$ cat src/rtl/mult_share_arbiter.sv
// mult_share_arbiter: round-robin sharing of one 32x32 multiplier between
// NUM_REQ requesters. One operation in flight; operands and result registered;
// the result is routed back to the requester that issued it.
// Optional statistics counters are built when MULT_ARB_STATS_EN is defined.
module mult_share_arbiter #(
    parameter int NUM_REQ = 2,
    parameter int CNT_W   = 16,
    localparam int OW     = (NUM_REQ > 1) ? $clog2(NUM_REQ) : 1
) (
    input  logic                    clk,
    input  logic                    rst_n,
    input  logic [NUM_REQ-1:0]      req_valid_i,
    output logic [NUM_REQ-1:0]      req_ready_o,
    input  logic [NUM_REQ*32-1:0]   req_a_i,
    input  logic [NUM_REQ*32-1:0]   req_b_i,
    input  logic [NUM_REQ*2-1:0]    req_op_i,
    output logic [NUM_REQ-1:0]      rsp_valid_o,
    input  logic [NUM_REQ-1:0]      rsp_ready_i,
    output logic [63:0]             rsp_result_o,
    output logic [31:0]             mul_a_o,
    output logic [31:0]             mul_b_o,
    output logic [1:0]              mul_op_sel_o,
    output logic                    mul_in_valid_o,
    input  logic                    mul_in_ready_i,
    input  logic                    mul_out_valid_i,
    output logic                    mul_out_ready_o,
    input  logic [63:0]             mul_result_i,
    output logic                    busy_o,
    output logic [OW-1:0]           owner_o
`ifdef MULT_ARB_STATS_EN
    ,
    output logic [NUM_REQ*CNT_W-1:0] grant_cnt_o,
    output logic [CNT_W-1:0]         busy_cnt_o
`endif
);

    localparam logic [1:0] S_IDLE  = 2'd0;
    localparam logic [1:0] S_ISSUE = 2'd1;
    localparam logic [1:0] S_WAIT  = 2'd2;
    localparam logic [1:0] S_RESP  = 2'd3;

    logic [1:0]              r_state;
    logic [OW-1:0]           r_owner;
    logic [OW-1:0]           r_last_grant;
    logic [31:0]             r_a;
    logic [31:0]             r_b;
    logic [1:0]              r_op;
    logic [63:0]             r_result;

    logic [NUM_REQ-1:0][31:0] w_a;
    logic [NUM_REQ-1:0][31:0] w_b;
    logic [NUM_REQ-1:0][1:0]  w_op;
    logic                     w_any;
    logic [OW-1:0]            w_gnt;
    logic                     w_accept;

    assign w_a  = req_a_i;
    assign w_b  = req_b_i;
    assign w_op = req_op_i;

    // Round-robin pick: first valid requester after the last grant, with wrap.
    always_comb begin
        int w_idx;
        w_any = 1'b0;
        w_gnt = '0;
        w_idx = 0;
        for (int k = 1; k <= NUM_REQ; k++) begin
            w_idx = int'(r_last_grant) + k;
            if (w_idx >= NUM_REQ) w_idx = w_idx - NUM_REQ;
            if (!w_any && req_valid_i[OW'(w_idx)]) begin
                w_any = 1'b1;
                w_gnt = OW'(w_idx);
            end
        end
    end

    assign w_accept = (r_state == S_IDLE) && w_any;

    // Grant is combinational in IDLE; forced low while reset is held.
    always_comb begin
        req_ready_o = '0;
        if (w_accept && rst_n) req_ready_o[w_gnt] = 1'b1;
    end

    // Result valid goes only to the requester that owns the operation.
    always_comb begin
        rsp_valid_o = '0;
        if (r_state == S_RESP) rsp_valid_o[r_owner] = 1'b1;
    end

    assign rsp_result_o    = r_result;
    assign mul_a_o         = r_a;
    assign mul_b_o         = r_b;
    assign mul_op_sel_o    = r_op;
    assign mul_in_valid_o  = (r_state == S_ISSUE);
    assign mul_out_ready_o = (r_state == S_WAIT);
    assign busy_o          = (r_state != S_IDLE);
    assign owner_o         = r_owner;

    // Control FSM with operand capture on grant and result capture from the multiplier.
    always_ff @(posedge clk or negedge rst_n) begin
        if (!rst_n) begin
            r_state      <= S_IDLE;
            r_owner      <= '0;
            r_last_grant <= OW'(NUM_REQ - 1);
            r_a          <= '0;
            r_b          <= '0;
            r_op         <= '0;
            r_result     <= '0;
        end else begin
            case (r_state)
                S_IDLE: begin
                    if (w_any) begin
                        r_a          <= w_a[w_gnt];
                        r_b          <= w_b[w_gnt];
                        r_op         <= w_op[w_gnt];
                        r_owner      <= w_gnt;
                        r_last_grant <= w_gnt;
                        r_state      <= S_ISSUE;
                    end
                end
                S_ISSUE: if (mul_in_ready_i) r_state <= S_WAIT;
                S_WAIT: begin
                    if (mul_out_valid_i) begin
                        r_result <= mul_result_i;
                        r_state  <= S_RESP;
                    end
                end
                default: if (rsp_ready_i[r_owner]) r_state <= S_IDLE;
            endcase
        end
    end

`ifdef MULT_ARB_STATS_EN
    logic [NUM_REQ-1:0][CNT_W-1:0] r_gcnt;
    logic [CNT_W-1:0]              r_busy_cnt;

    // Saturating per-requester grant counters and busy-cycle counter.
    always_ff @(posedge clk or negedge rst_n) begin
        if (!rst_n) begin
            r_gcnt     <= '0;
            r_busy_cnt <= '0;
        end else begin
            if (w_accept && (r_gcnt[w_gnt] != {CNT_W{1'b1}}))
                r_gcnt[w_gnt] <= r_gcnt[w_gnt] + 1'b1;
            if (busy_o && (r_busy_cnt != {CNT_W{1'b1}}))
                r_busy_cnt <= r_busy_cnt + 1'b1;
        end
    end

    assign grant_cnt_o = r_gcnt;
    assign busy_cnt_o  = r_busy_cnt;
`endif

endmodule

$ cat config.mk
export PLATFORM = asap7
export DESIGN_NAME = mult_share_arbiter
export DESIGN_NICKNAME = d
export VERILOG_FILES = /design/src/rtl/mult_share_arbiter.sv
export SDC_FILE = /design/constraint.sdc
export NUM_CORES = 1
export LEC_CHECK = 0
export BUFFER_PORTS_ARGS = -buffer_cell BUFx2_ASAP7_75t_R
export CAP_MARGIN = 20
export CORE_ASPECT_RATIO = 0.7
export CORE_MARGIN = 1
export CORE_UTILIZATION = 53
export CORNER = WC
export CTS_CLUSTER_SIZE = 10
export DETAILED_ROUTE_END_ITERATION = 8
export PLACE_DENSITY = 0.89
export SETUP_SLACK_MARGIN = 10.0
export SKIP_LAST_GASP = 1
export SYNTH_ARGS = -nofsm -noshare
export SYNTH_HDL_FRONTEND = slang
export SYNTH_SLANG_ARGS = --single-unit
$ cat constraint.sdc
# times in ps, capacitances in fF
create_clock -name clk -period 850 [get_ports clk]
set_input_delay 85 -clock clk [delete_from_list [all_inputs] [get_ports clk]]
set_output_delay 85 -clock clk [all_outputs]
set_load 1 [all_outputs]
---- After elaboration in Yosys (flattened, before gate mapping) ----
Cells that the tools add are included.
Widths: inputs -> output; s select.
word-level totals
  bits in registers ....................... 134
  output and inout port bits .............. 138
  bits in read-only memories .............. 0
  memories ................................ 0
  latch bits .............................. 0
  bits in writable memories ............... 0
operators by class
  reduce and logical (&&, ||, !) cells .... 12
  $lt $le $gt $ge ......................... 8
  shift-type cells ........................ 0
  eq/ne operators ......................... 6
  multipliers ............................. 0
  bitwise gates (word level) .............. 0
  divide/modulo/power cells ............... 0
  add/subtract/negate cells ............... 4
  mux-type cells .......................... 29
operators with widths
  operator             number
  $mux 32              4
  $mux 2               8
  $mux 1               14
  $lt 1x3->1 const B   2
  $pmux 2 s3           1
  $logic_and 1x1->1    5
  $eq 2x2->1 const B   2
  $lt 1x2->1 const B   2
  $ne 2x2->1 const B   2
  $reduce_and 2->1     2
  $reduce_and 4->1     1
  $reduce_bool 4->1    1
  $add 1x2->3 const B  1
  $ge 3x2->1 const B   1
  $add 1x1->2 const B  1
  $demux 1 s1          2
  $eq 2x1->1 const B   1
  $ge 1x1->1 const B   2
  $ge 2x2->1 const B   1
  $logic_not 2->1      1
  $ne 2x1->1 const B   1
  $reduce_bool 2->1    1
  $sub 1x1->1 const B  2
  $logic_not 1->1      1

---- Longest topological paths before layout ----
Gate-level depths: netlist (run 1).
  word-level depth ........................ 15
  mapped depth ............................ 7
  depth with buffers taken out ............ 4

---- Least setup slack after synthesis (run 1) ----
No wires, ideal clock.
  path kind ............................... register to output
  start point ............................. register r_last_grant
  end point ............................... output port req_ready_o[0]
  stages on the path, launching flop included .. 6
  path buffers ............................ 3
  arrival time ............................ 260.8 ps
  required time ........................... 765.0 ps
  setup slack ............................. 504.2 ps
  cell sequence ........................... DFFASRHQNx1 > BUFx3 > BUFx4f > BUFx3 > INVx1 > AND3x1
between the ends
  longest elaborated chain between the ends .. 10
  elaborated cells on any way between the ends .. 16
  those cells by class .................... add/sub (4); order compare (4); mux (7); reduce/logical (1)
ends and longest elaborated chain
  element                                                                line  source
  from (decl)                                                            44    logic [OW-1:0] r_last_grant;
  from (signal assigned)                                                 105   r_last_grant <= OW'(NUM_REQ - 1);
  from (signal assigned)                                                 118   r_last_grant <= w_gnt;
  parallel branches: the longest is 4 deep, another holds $add 1x2->3    -
  $mux 1 *                                                               70    if (!w_any && req_valid_i[OW'(w_idx)]) begin
  $lt 1x2->1 (implied by the code) / $ge 1x1->1 (equally long branches)  82    if (w_accept && rst_n) req_ready_o[w_gnt] = 1'b1;
  $logic_and 1x1->1 (implied by the code)                                82
  $mux 1 (implied by the code)                                           82
  $demux 1 s1 *                                                          82
  $mux 2 *                                                               82
  to (decl)                                                              13    output logic [NUM_REQ-1:0] req_ready_o,
Mark *: on every way between the ends.

---- Final worst setup path (run 1) ----
  start point ............................. register r_state[0]
  end point ............................... output port req_ready_o[1]
between the ends
  longest elaborated chain between the ends .. 4
ends and longest elaborated chain
  element                 line  source
  from (decl)             42    logic [1:0] r_state;
  from (signal assigned)  103   r_state <= S_IDLE;
  from (signal assigned)  119   r_state <= S_ISSUE;
  from (signal assigned)  122   S_ISSUE: if (mul_in_ready_i) r_state <= S_WAIT;
  $logic_not 2->1         77    assign w_accept = (r_state == S_IDLE) && w_any;
  $logic_and 1x1->1       77
  $logic_and 1x1->1       82
  $mux 2                  82
No other way between the ends.

==> out/summary.txt, run 1 <==
status = finished, final reports clean
fin util = 75.0%
root buffer cell = BUFx4
routability cong. = 0.556
cell count after synthesis = 729
setup_tns = 0 ps
Die H = 13.5 um
CTS tree = built
largest net degree at the start of global routing = 67
core area = 185 um2
Total GRT Usage = 13.2%
Layout Skew = 7.69 ps
syn_area_per_cell = 0.137 um2
RSZ-0062 raised after global routing = false
R2R Setup Slk = 312 ps
CTS H-Tree Depth = 4
Worst setup EP type = output port
dpl hpwl = 1.92 mm
worst path arrival time = 519 ps
multi-input gate area in the final layout = 34.7 um2
Initial Util = 53.8%
WP data required = 765 ps
area grow syn2layout = 39.3%
vias in the first global route = 8207
HP Class = primary input to async pin
fmax = 1.66 GHz
Avg Vias per Cell = 6.25
CTS max path bufs = 2
Starting DRT DRC Count = 241
worst slew pin tran = 269 ps
fin crit period = 604 ps
synth warn = 1
final-stage net count = 1456
first drt pass iteration count = 4
DRC viols = 0
Routed Antenna Nets = 0
Yosys cell types = 25
IO Pins = 342
filler instances = 854
R2R depth = 5
FP Rows = 42
Critical Path Fanout Max = 51
Seq/Total Area, Yosys = 51.0%
Yosys reg bits = 134
placed insts = 1251
max_cap viols = 0
CP Launch Type = register
Worst-path clk slew = 25 ps
final max-slew violation count = 0
total CTS buffers = 17
first-pass GRT wire length = 4.16 mm
Ant. Diodes = 0
PwrDens = 6010 nW/um2
clk sinks = 134
Crit Path Category = register to output port
register area = 50.8 um2
Synth Cell Area = 99.6 um2
Finished Layout Cells = 1349
GR Overflow Total = 0
Rel. slew slack = 16.0%
clock latency on the worst-skew pair = 122 ps
final cycle utilization of the critical path = 71.1%
wire length per cell = 1.97 um
share of layout cells above drive strength 1 = 42.1%
DIE AREA = 248 um2
Die Wd = 18.4 um
DRT Wirelength = 2.66 mm
final hold violations = 0
routed vias = 8426
Lkg Pwr = 1290 nW
maximum vdd drop = 4910 uV
port bufs = 340
PostCTS Resize Cnt = 0
# setup viols final = 0
worst max-delay path, cell delays in order, from the launching register on:
cell and delay [ps]:
DFFASRHQNx1 138, AND3x2 149, AND3x1 61, BUFx2 31
power breakdown:
part | leakage, nW | switching [W] | internal, W
logic | 858 | 0.000180 | 0.000184
registers | 336 | 0.0000617 | 0.000259
clock network | 101 | 0.0000637 | 0.0000832
total | 1290 | 0.000305 | 0.000527
logic make-up after synthesis:
group | count (synthesis) | share of synthesized area, %
and+or+nand+nor | 144 | 12.8
AOI/OAI and AO/OA | 202 | 21.8
buffers and inverters | 247 | 14.1
DFF | 134 | 51.0
xor gates and xnor gates | 1 | 0.161
other | 1 | 0.0439
flip-flops by register name, indices dropped and copies added, names as in the netlist:
signal and flops:
r_last_grant 1, mul_op_sel_o 2, mul_b_o 32, owner_o 1, r_state 2, mul_a_o 32
rsp_result_o 64
layout make-up:
type                    instances  share of cell area (%)
flip-flops and latches        134                    36.6
inverters                     202                    6.39
multi-input cells             347                    25.0
clock inverters                11                    1.07
tie cells                     134                    4.23
clock buffers                  21                    2.92
well taps                      84                    1.77
repair buffers                416                    22.0
worst paths after layout:
path / startpoint / endpoint
max: r_state[0] / req_ready_o[1]
min reg2reg: mul_b_o[12] / mul_b_o[12]
max reg2reg: r_state[1] / rsp_result_o[46]
min in group clk: rsp_ready_i[1] / r_state[0]
max in group asynchronous: rst_n / mul_b_o[4]
min: rst_n / rsp_result_o[22]
metal layers:
layer | global-route usage [%] | routed length, um | vias to the layer above
M7 | 0 | 0 | -
M6 | 0 | 0 | 0
M5 | 5.35 | 179 | 0
M4 | 8.46 | 535 | 185
M3 | 24.0 | 1160 | 838
M2 | 27.9 | 786 | 4266
M1 | - | - | 3137
cells in the mapped netlist:
cell type | instances | area share (%)
DFFASRHQNx1 | 134 | 51
AND3x4 | 1 | 0.21
NAND2x1 | 68 | 6.0
AND2x2 | 4 | 0.35
BUFx6f | 8 | 1.2
BUFx4f | 1 | 0.12
BUFx3 | 9 | 0.79
NAND2x2 | 1 | 0.15
INVx3 | 1 | 0.073
AND3x2 | 1 | 0.10
INVx1 | 201 | 8.8
BUFx12f | 6 | 1.6
BUFx2 | 21 | 1.5
AO21x1 | 60 | 5.3
OA21x2 | 3 | 0.31
NOR2x1 | 65 | 5.7
AOI21x1 | 67 | 7.9
AO21x2 | 5 | 0.51
TIEHIx1 | 1 | 0.044
AO221x1 | 1 | 0.15
OR2x2 | 1 | 0.088
OA211x2 | 66 | 7.7
OR3x1 | 1 | 0.088
AND3x1 | 2 | 0.18
XNOR2x2 | 1 | 0.16
through the flow:
stage | setup WS, ps | cell area, um2 | total power, W | hold slack, ps
finish | 246 | 139 | 0.000833 | 1.73
global route | 221 | 139 | 0.000865 | 1.07
CTS | 251 | 139 | 0.000830 | 5.47
detailed placement | 341 | 128 | 0.000679 | 83.7
global placement | 345 | 128 | 0.000671 | 83.1
floorplan | 504 | 105 | 0.000569 | 42.2
cells in the final DEF (no fill, tap or decap), types with 4 or more instances in the layout:
cell type and n:
AOI21x1 67, NAND2x1 68, NOR2x1 65, AO21x1 60
INVx1 201, BUFx10 19, BUFx5 4, AO21x2 5
AND2x2 4, TIEHIx1 134, INVx3 4, BUFx2 412
OA211x2 66, DFFASRHQNx1 134
repair_timing:
action                                 in CTS  in global routing
hold buffers                               66                  0
setup buffers                               0                  0
endpoints found under the hold margin     113                  0
No activity file was read; power rests on OpenSTA's default activity.
==> inputs of run 2 (changes only) <==
- CORE_UTILIZATION: 53 -> 45
- PLACE_DENSITY: 0.89 -> 0.81
- clock period: 850 -> 550 ps (I/O delays scaled with it)
==> run 2 against run 1 <==
Compared with the run above:
- non-clock buffer count rose by 205
- critical path depth unchanged
- sequential share of layout area is 3.6 points lower
- count of clock-buffer cells in the layout decreased by 4
- combinational power grew 68%
- die area up 15%
- critical endpoint unchanged
- largest cell class unchanged
==> out/summary.txt, run 2 (synthesized netlist as in run 1, its figures left out) <==
hold path start = req_valid_i[0]
Die Wd = 19.8 um (was 18.4 um)
Ant. Diodes = 0 (unchanged)
CTS max path bufs = 2 (unchanged)
Worst Hold End = r_state[0]
RSZ-0062 raised after global routing = false (unchanged)
max_cap viols = 0 (unchanged)
wire length per cell = 1.83 um (was 1.97 um)
Initial Util = 46.3% (was 53.8%)
Avg Vias per Cell = 5.99 (was 6.25)
dpl hpwl = 1.90 mm (was 1.92 mm)
Total GRT Usage = 12.2% (was 13.2%)
DIE AREA = 286 um2 (was 248 um2)
Min-Delay Path Depth = 3
CTS H-Tree Depth = 4 (unchanged)
DRT Wirelength = 2.85 mm (was 2.66 mm)
Die H = 14.4 um (was 13.5 um)
IO Pins = 342 (unchanged)
Rel. slew slack = 42.8% (was 16.0%)
routability cong. = 0.573 (was 0.556)
Starting DRT DRC Count = 205 (was 241)
maximum vdd drop = 3330 uV (was 4910 uV)
HP Class = primary input to register (was primary input to async pin)
status = finished, final reports clean (unchanged)
Lkg Pwr = 1560 nW (was 1290 nW)
vias in the first global route = 9043 (was 8207)
Placement Setup Slack = 111 ps (was 341 ps)
share of layout cells above drive strength 1 = 50.1% (was 42.1%)
clock latency on the worst-skew pair = 124 ps (was 122 ps)
final cycle utilization of the critical path = 91.2%
Critical Path Fanout Max = 63 (was 51)
PwrDens = 8580 nW/um2 (was 6010 nW/um2)
WP data required = 495 ps (was 765 ps)
routed vias = 9343 (was 8426)
crit path from = r_last_grant (was r_state[0])
Crit Path Category = register to output port (unchanged)
first-pass GRT wire length = 4.46 mm (was 4.16 mm)
setup_tns = 0 ps (unchanged)
root buffer cell = BUFx4 (unchanged)
register area = 50.8 um2 (unchanged)
final max-slew violation count = 0 (unchanged)
fin crit period = 502 ps
Routed Antenna Nets = 0 (unchanged)
largest net degree at the start of global routing = 64 (was 67)
# setup viols final = 0 (unchanged)
filler instances = 947 (was 854)
Layout Skew = 7.94 ps (was 7.69 ps)
area grow syn2layout = 54.7% (was 39.3%)
core area = 215 um2 (was 185 um2)
DRC viols = 0 (unchanged)
worst slew pin tran = 183 ps (was 269 ps)
first drt pass iteration count = 4 (unchanged)
worst path arrival time = 447 ps (was 519 ps)
most common cell after layout, fill and taps aside = BUFx2 (unchanged)
Worst-path clk slew = 24 ps (was 25 ps)
CTS tree = built (unchanged)
port bufs = 340 (unchanged)
R2R Setup Slk = 78 ps (was 312 ps)
Worst setup EP type = output port (unchanged)
max reg flops = 64 (unchanged)
R2R depth = 5 (unchanged)
post-CTS setup buffer count = 0 (unchanged)
clk sinks = 134 (unchanged)
FP Rows = 45 (was 42)
R2R Path End = mul_b_o[7] (was rsp_result_o[46])
fmax = 1.99 GHz
most frequent cells in the layout = BUFx2, INVx1, DFFASRHQNx1, TIEHIx1, NAND2x1 (unchanged)
total CTS buffers = 17 (unchanged)
final hold violations = 0 (unchanged)
GR Overflow Total = 0 (unchanged)
Reg-to-Reg Start = r_state[1] (unchanged)
final worst slack = 48.3 ps (was 246 ps)
multi-input gate area in the final layout = 34.8 um2 (was 34.7 um2)
final-stage net count = 1661 (was 1456)
CP Launch Type = register (unchanged)
==> run 2: critical path, cell delays in order, from the launching register on <==
cell	delay, ps
DFFASRHQNx1	127
BUFx6f	87
AND3x1	62
BUFx2	31
==> run 2: worst max-delay path by stage <==
| stage | to | slack [ps] |
|---|---|---|
| 6_report | req_ready_o[1] | 48 |
| 5_1_grt | req_ready_o[1] | 33 |
| 4_1_cts | req_ready_o[0] | 18 |
| 3_5_place_dp | mul_b_o[5] | 111 |
| 3_3_place_gp | mul_b_o[12] | 111 |
| 2_1_floorplan | rsp_result_o[5] | 229 |
==> run 2: cell type report <==
cell class                 count  share of cell area [%]
sequential                   134                    33.0
timing repair buffer         621                    29.8
multi-input combinational    347                    22.6
inverter                     202                    5.76
tie                          134                    3.81
clock buffer                  17                    2.19
tap                           90                    1.70
clock inverter                14                    1.23
==> run 2: where the power goes <==
group	internal (W)	total (W)	switching (W)	leakage, nW
clock	0.000113	0.000218	0.000104	95.0
combinational	0.000317	0.000613	0.000295	1130
sequential	0.000401	0.000490	0.0000895	336
total	0.000831	0.00132	0.000489	1560
==> run 2: timing repair <==
action / 4_1_cts / 5_1_grt
hold buffers: 259 / 7
setup endpoints to repair: 0 / 2
hold endpoints to repair: 181 / 6
==> run 2: layer usage <==
layer	GRT usage [%]	vias up	routed length (um)
M7	0	-	0
M6	0	0	0
M5	4.45	2	166
M4	7.28	178	530
M3	23.1	843	1280
M2	25.5	4774	872
M1	-	3546	-
==> run 2: per-stage QoR <==
step / cell area [um2] / cells / total power [W] / hold WS [ps] / util, %
floorplan: 105 / 862 / 0.000879 / 12.2 / -
global placement: 129 / 1262 / 0.00104 / 82.7 / 60.0
detailed placement: 129 / 1262 / 0.00105 / 83.7 / 60.0
CTS: 153 / 1552 / 0.00131 / -12.8 / 71.3
global route: 154 / 1559 / 0.00137 / 1.81 / 71.6
finish: 154 / 1559 / 0.00132 / 7.63 / 71.6
==> inputs of run 3 (changes only) <==
- CELL_PAD_IN_SITES_DETAIL_PLACEMENT: not set -> 1
- CELL_PAD_IN_SITES_GLOBAL_PLACEMENT: not set -> 1
- CORE_UTILIZATION: 45 -> 34
==> run 3 against run 2 <==
Compared with the run above:
- global-route usage fell by 0.56 points
- largest cell class unchanged
- via count rose by 2.7%
- critical path type unchanged
- power increased by 1.7%
- largest power group unchanged
==> out/summary.txt, run 3 (synthesized netlist as in run 1, its figures left out) <==
final cycle utilization of the critical path = 94.9% (was 91.2%)
Worst setup EP type = output port (unchanged)
switching part of the total power = 37.2% (was 37.0%)
# setup viols final = 0 (unchanged)
fmax = 1.92 GHz (was 1.99 GHz)
worst slew pin tran = 234 ps (was 183 ps)
dpl hpwl = 2.15 mm (was 1.90 mm)
R2R depth = 5 (unchanged)
CP Launch Type = register (unchanged)
Min-Delay Path Depth = 5 (was 3)
FP Rows = 52 (was 45)
setup_tns = 0 ps (unchanged)
final-stage net count = 1662 (was 1661)
final hold slack = 8.27 ps (was 7.63 ps)
GR Overflow Total = 0 (unchanged)
core area = 287 um2 (was 215 um2)
first drt pass iteration count = 4 (unchanged)
DRC viols = 0 (unchanged)
PwrDens = 8710 nW/um2 (was 8580 nW/um2)
final hold violations = 0 (unchanged)
Ant. Diodes = 0 (unchanged)
Placement Setup Slack = 146 ps (was 111 ps)
vias in the first global route = 9744 (was 9043)
Crit Path Category = register to output port (unchanged)
DP Area = 130 um2 (was 129 um2)
Avg Vias per Cell = 6.09 (was 5.99)
Worst Hold End = mul_b_o[13] (was r_state[0])
wire length per cell = 2.21 um (was 1.83 um)
first-pass GRT wire length = 5.35 mm (was 4.46 mm)
root buffer cell = BUFx4 (unchanged)
IO Pins = 342 (unchanged)
worst path arrival time = 467 ps (was 447 ps)
Worst-path clk slew = 24 ps (about the same)
WP data required = 495 ps (about the same)
fin util = 53.8% (was 71.6%)
clk sinks = 134 (unchanged)
Die H = 16.3 um (was 14.4 um)
combinational cell fraction of total power = 46.7% (was 46.4%)
Critical Path Fanout Max = 67 (was 63)
filler instances = 2199 (was 947)
HP Class = primary input to register (unchanged)
DRT Wirelength = 3.49 mm (was 2.85 mm)
Starting DRT DRC Count = 179 (was 205)
max reg flops = 64 (unchanged)
Lkg Pwr = 1560 nW (about the same)
fin crit period = 522 ps (was 502 ps)
R2R Setup Slk = 113 ps (was 78 ps)
clock share of power = 16.8% (was 16.5%)
routed vias = 9591 (was 9343)
R2R Path End = mul_b_o[8] (was mul_b_o[7])
status = finished, final reports clean (unchanged)
internal power = 0.000843 W (was 0.000831 W)
Design Area, Final = 154 um2 (about the same)
maximum vdd drop = 3170 uV (was 3330 uV)
CTS tree = built (unchanged)
RSZ-0062 raised after global routing = false (unchanged)
Rel. slew slack = 26.8% (was 42.8%)
Layout Skew = 7.85 ps (was 7.94 ps)
port bufs = 340 (unchanged)
max_cap viols = 0 (unchanged)
hold path start = req_b_i[45] (was req_valid_i[0])
most common cell after layout, fill and taps aside = BUFx2 (unchanged)
final worst slack = 28.3 ps (was 48.3 ps)
Total GRT Usage = 11.6% (was 12.2%)
routability cong. = 0.554 (was 0.573)
CTS H-Tree Depth = 4 (unchanged)
CTS max path bufs = 2 (unchanged)
clock latency on the worst-skew pair = 124 ps (about the same)
area grow syn2layout = 54.9% (was 54.7%)
Reg-to-Reg Start = r_state[1] (unchanged)
final max-slew violation count = 0 (unchanged)
switching power = 0.000499 W (was 0.000489 W)
Reg power frac = 36.5% (was 37.1%)
Routed Antenna Nets = 0 (unchanged)
share of layout cells above drive strength 1 = 50.2% (was 50.1%)
Initial Util = 34.7% (was 46.3%)
total CTS buffers = 17 (unchanged)
largest net degree at the start of global routing = 68 (was 64)
Die Wd = 22.5 um (was 19.8 um)
most frequent cells in the layout = BUFx2, INVx1, DFFASRHQNx1, TIEHIx1, NAND2x1 (unchanged)
DIE AREA = 366 um2 (was 286 um2)
## run 3: how the worst max path moves through the flow
stage	startpoint	endpoint	slack, ps	cells after the start
floorplan	r_state[1]	rsp_result_o[5]	229	6
finish	r_last_grant	req_ready_o[1]	28	3
global route	r_last_grant	req_ready_o[1]	12	3
global placement	r_state[1]	rsp_result_o[28]	146	5
detailed placement	r_state[1]	rsp_result_o[34]	146	5
CTS	r_last_grant	req_ready_o[1]	31	3
## run 3: critical path: stages (launching register included)
cell,delay (ps)
DFFASRHQNx1,130
BUFx8,89
AND3x1,62
BUFx2,31
## run 3: cell type report
cell class | instances | area (um2) | area share (%)
Inverter | 202 | 8.86 | 5.75
Tie cell | 134 | 5.86 | 3.80
Tap cell | 104 | 3.03 | 1.97
Clock buffer | 20 | 3.85 | 2.50
Multi-Input combinational cell | 347 | 34.7 | 22.5
Timing Repair Buffer | 622 | 46.0 | 29.8
Sequential cell | 134 | 50.8 | 32.9
Clock inverter | 12 | 1.15 | 0.747
## run 3: power by group through the flow
stage / Combinational [W] / Clock (W) / Sequential (W)
floorplan: 0.000402 / 0 / 0.000477
CTS: 0.000615 / 0.000229 / 0.000487
global route: 0.000662 / 0.000237 / 0.000498
finish: 0.000627 / 0.000225 / 0.000491
global placement: 0.000559 / 0 / 0.000488
detailed placement: 0.000567 / 0 / 0.000491
## run 3: through the flow
step	cells	total power (W)
after global routing	1575	0.00140
after CTS	1571	0.00133
after global placement	1276	0.00105
after floorplan	862	0.000879
final	1575	0.00134
after detailed placement	1276	0.00106
## run 3: timing repair
action | CTS | global route
setup endpoints to repair | 0 | 1
hold endpoints to repair | 184 | 2
setup buffers | 0 | 0
hold buffers | 263 | 4
## run 3: per-layer routing
| layer | wire length, um | GRT usage, % | part of all wire, % | vias to the layer above |
|---|---|---|---|---|
| M1 | - | - | - | 3549 |
| M2 | 1130 | 23.6 | 33 | 5085 |
| M3 | 1650 | 23.3 | 47 | 767 |
| M4 | 530 | 6.78 | 15 | 188 |
| M5 | 177 | 3.41 | 5.1 | 2 |
| M6 | 0 | 0 | 0 | 0 |
| M7 | 0 | 0 | 0 | - |
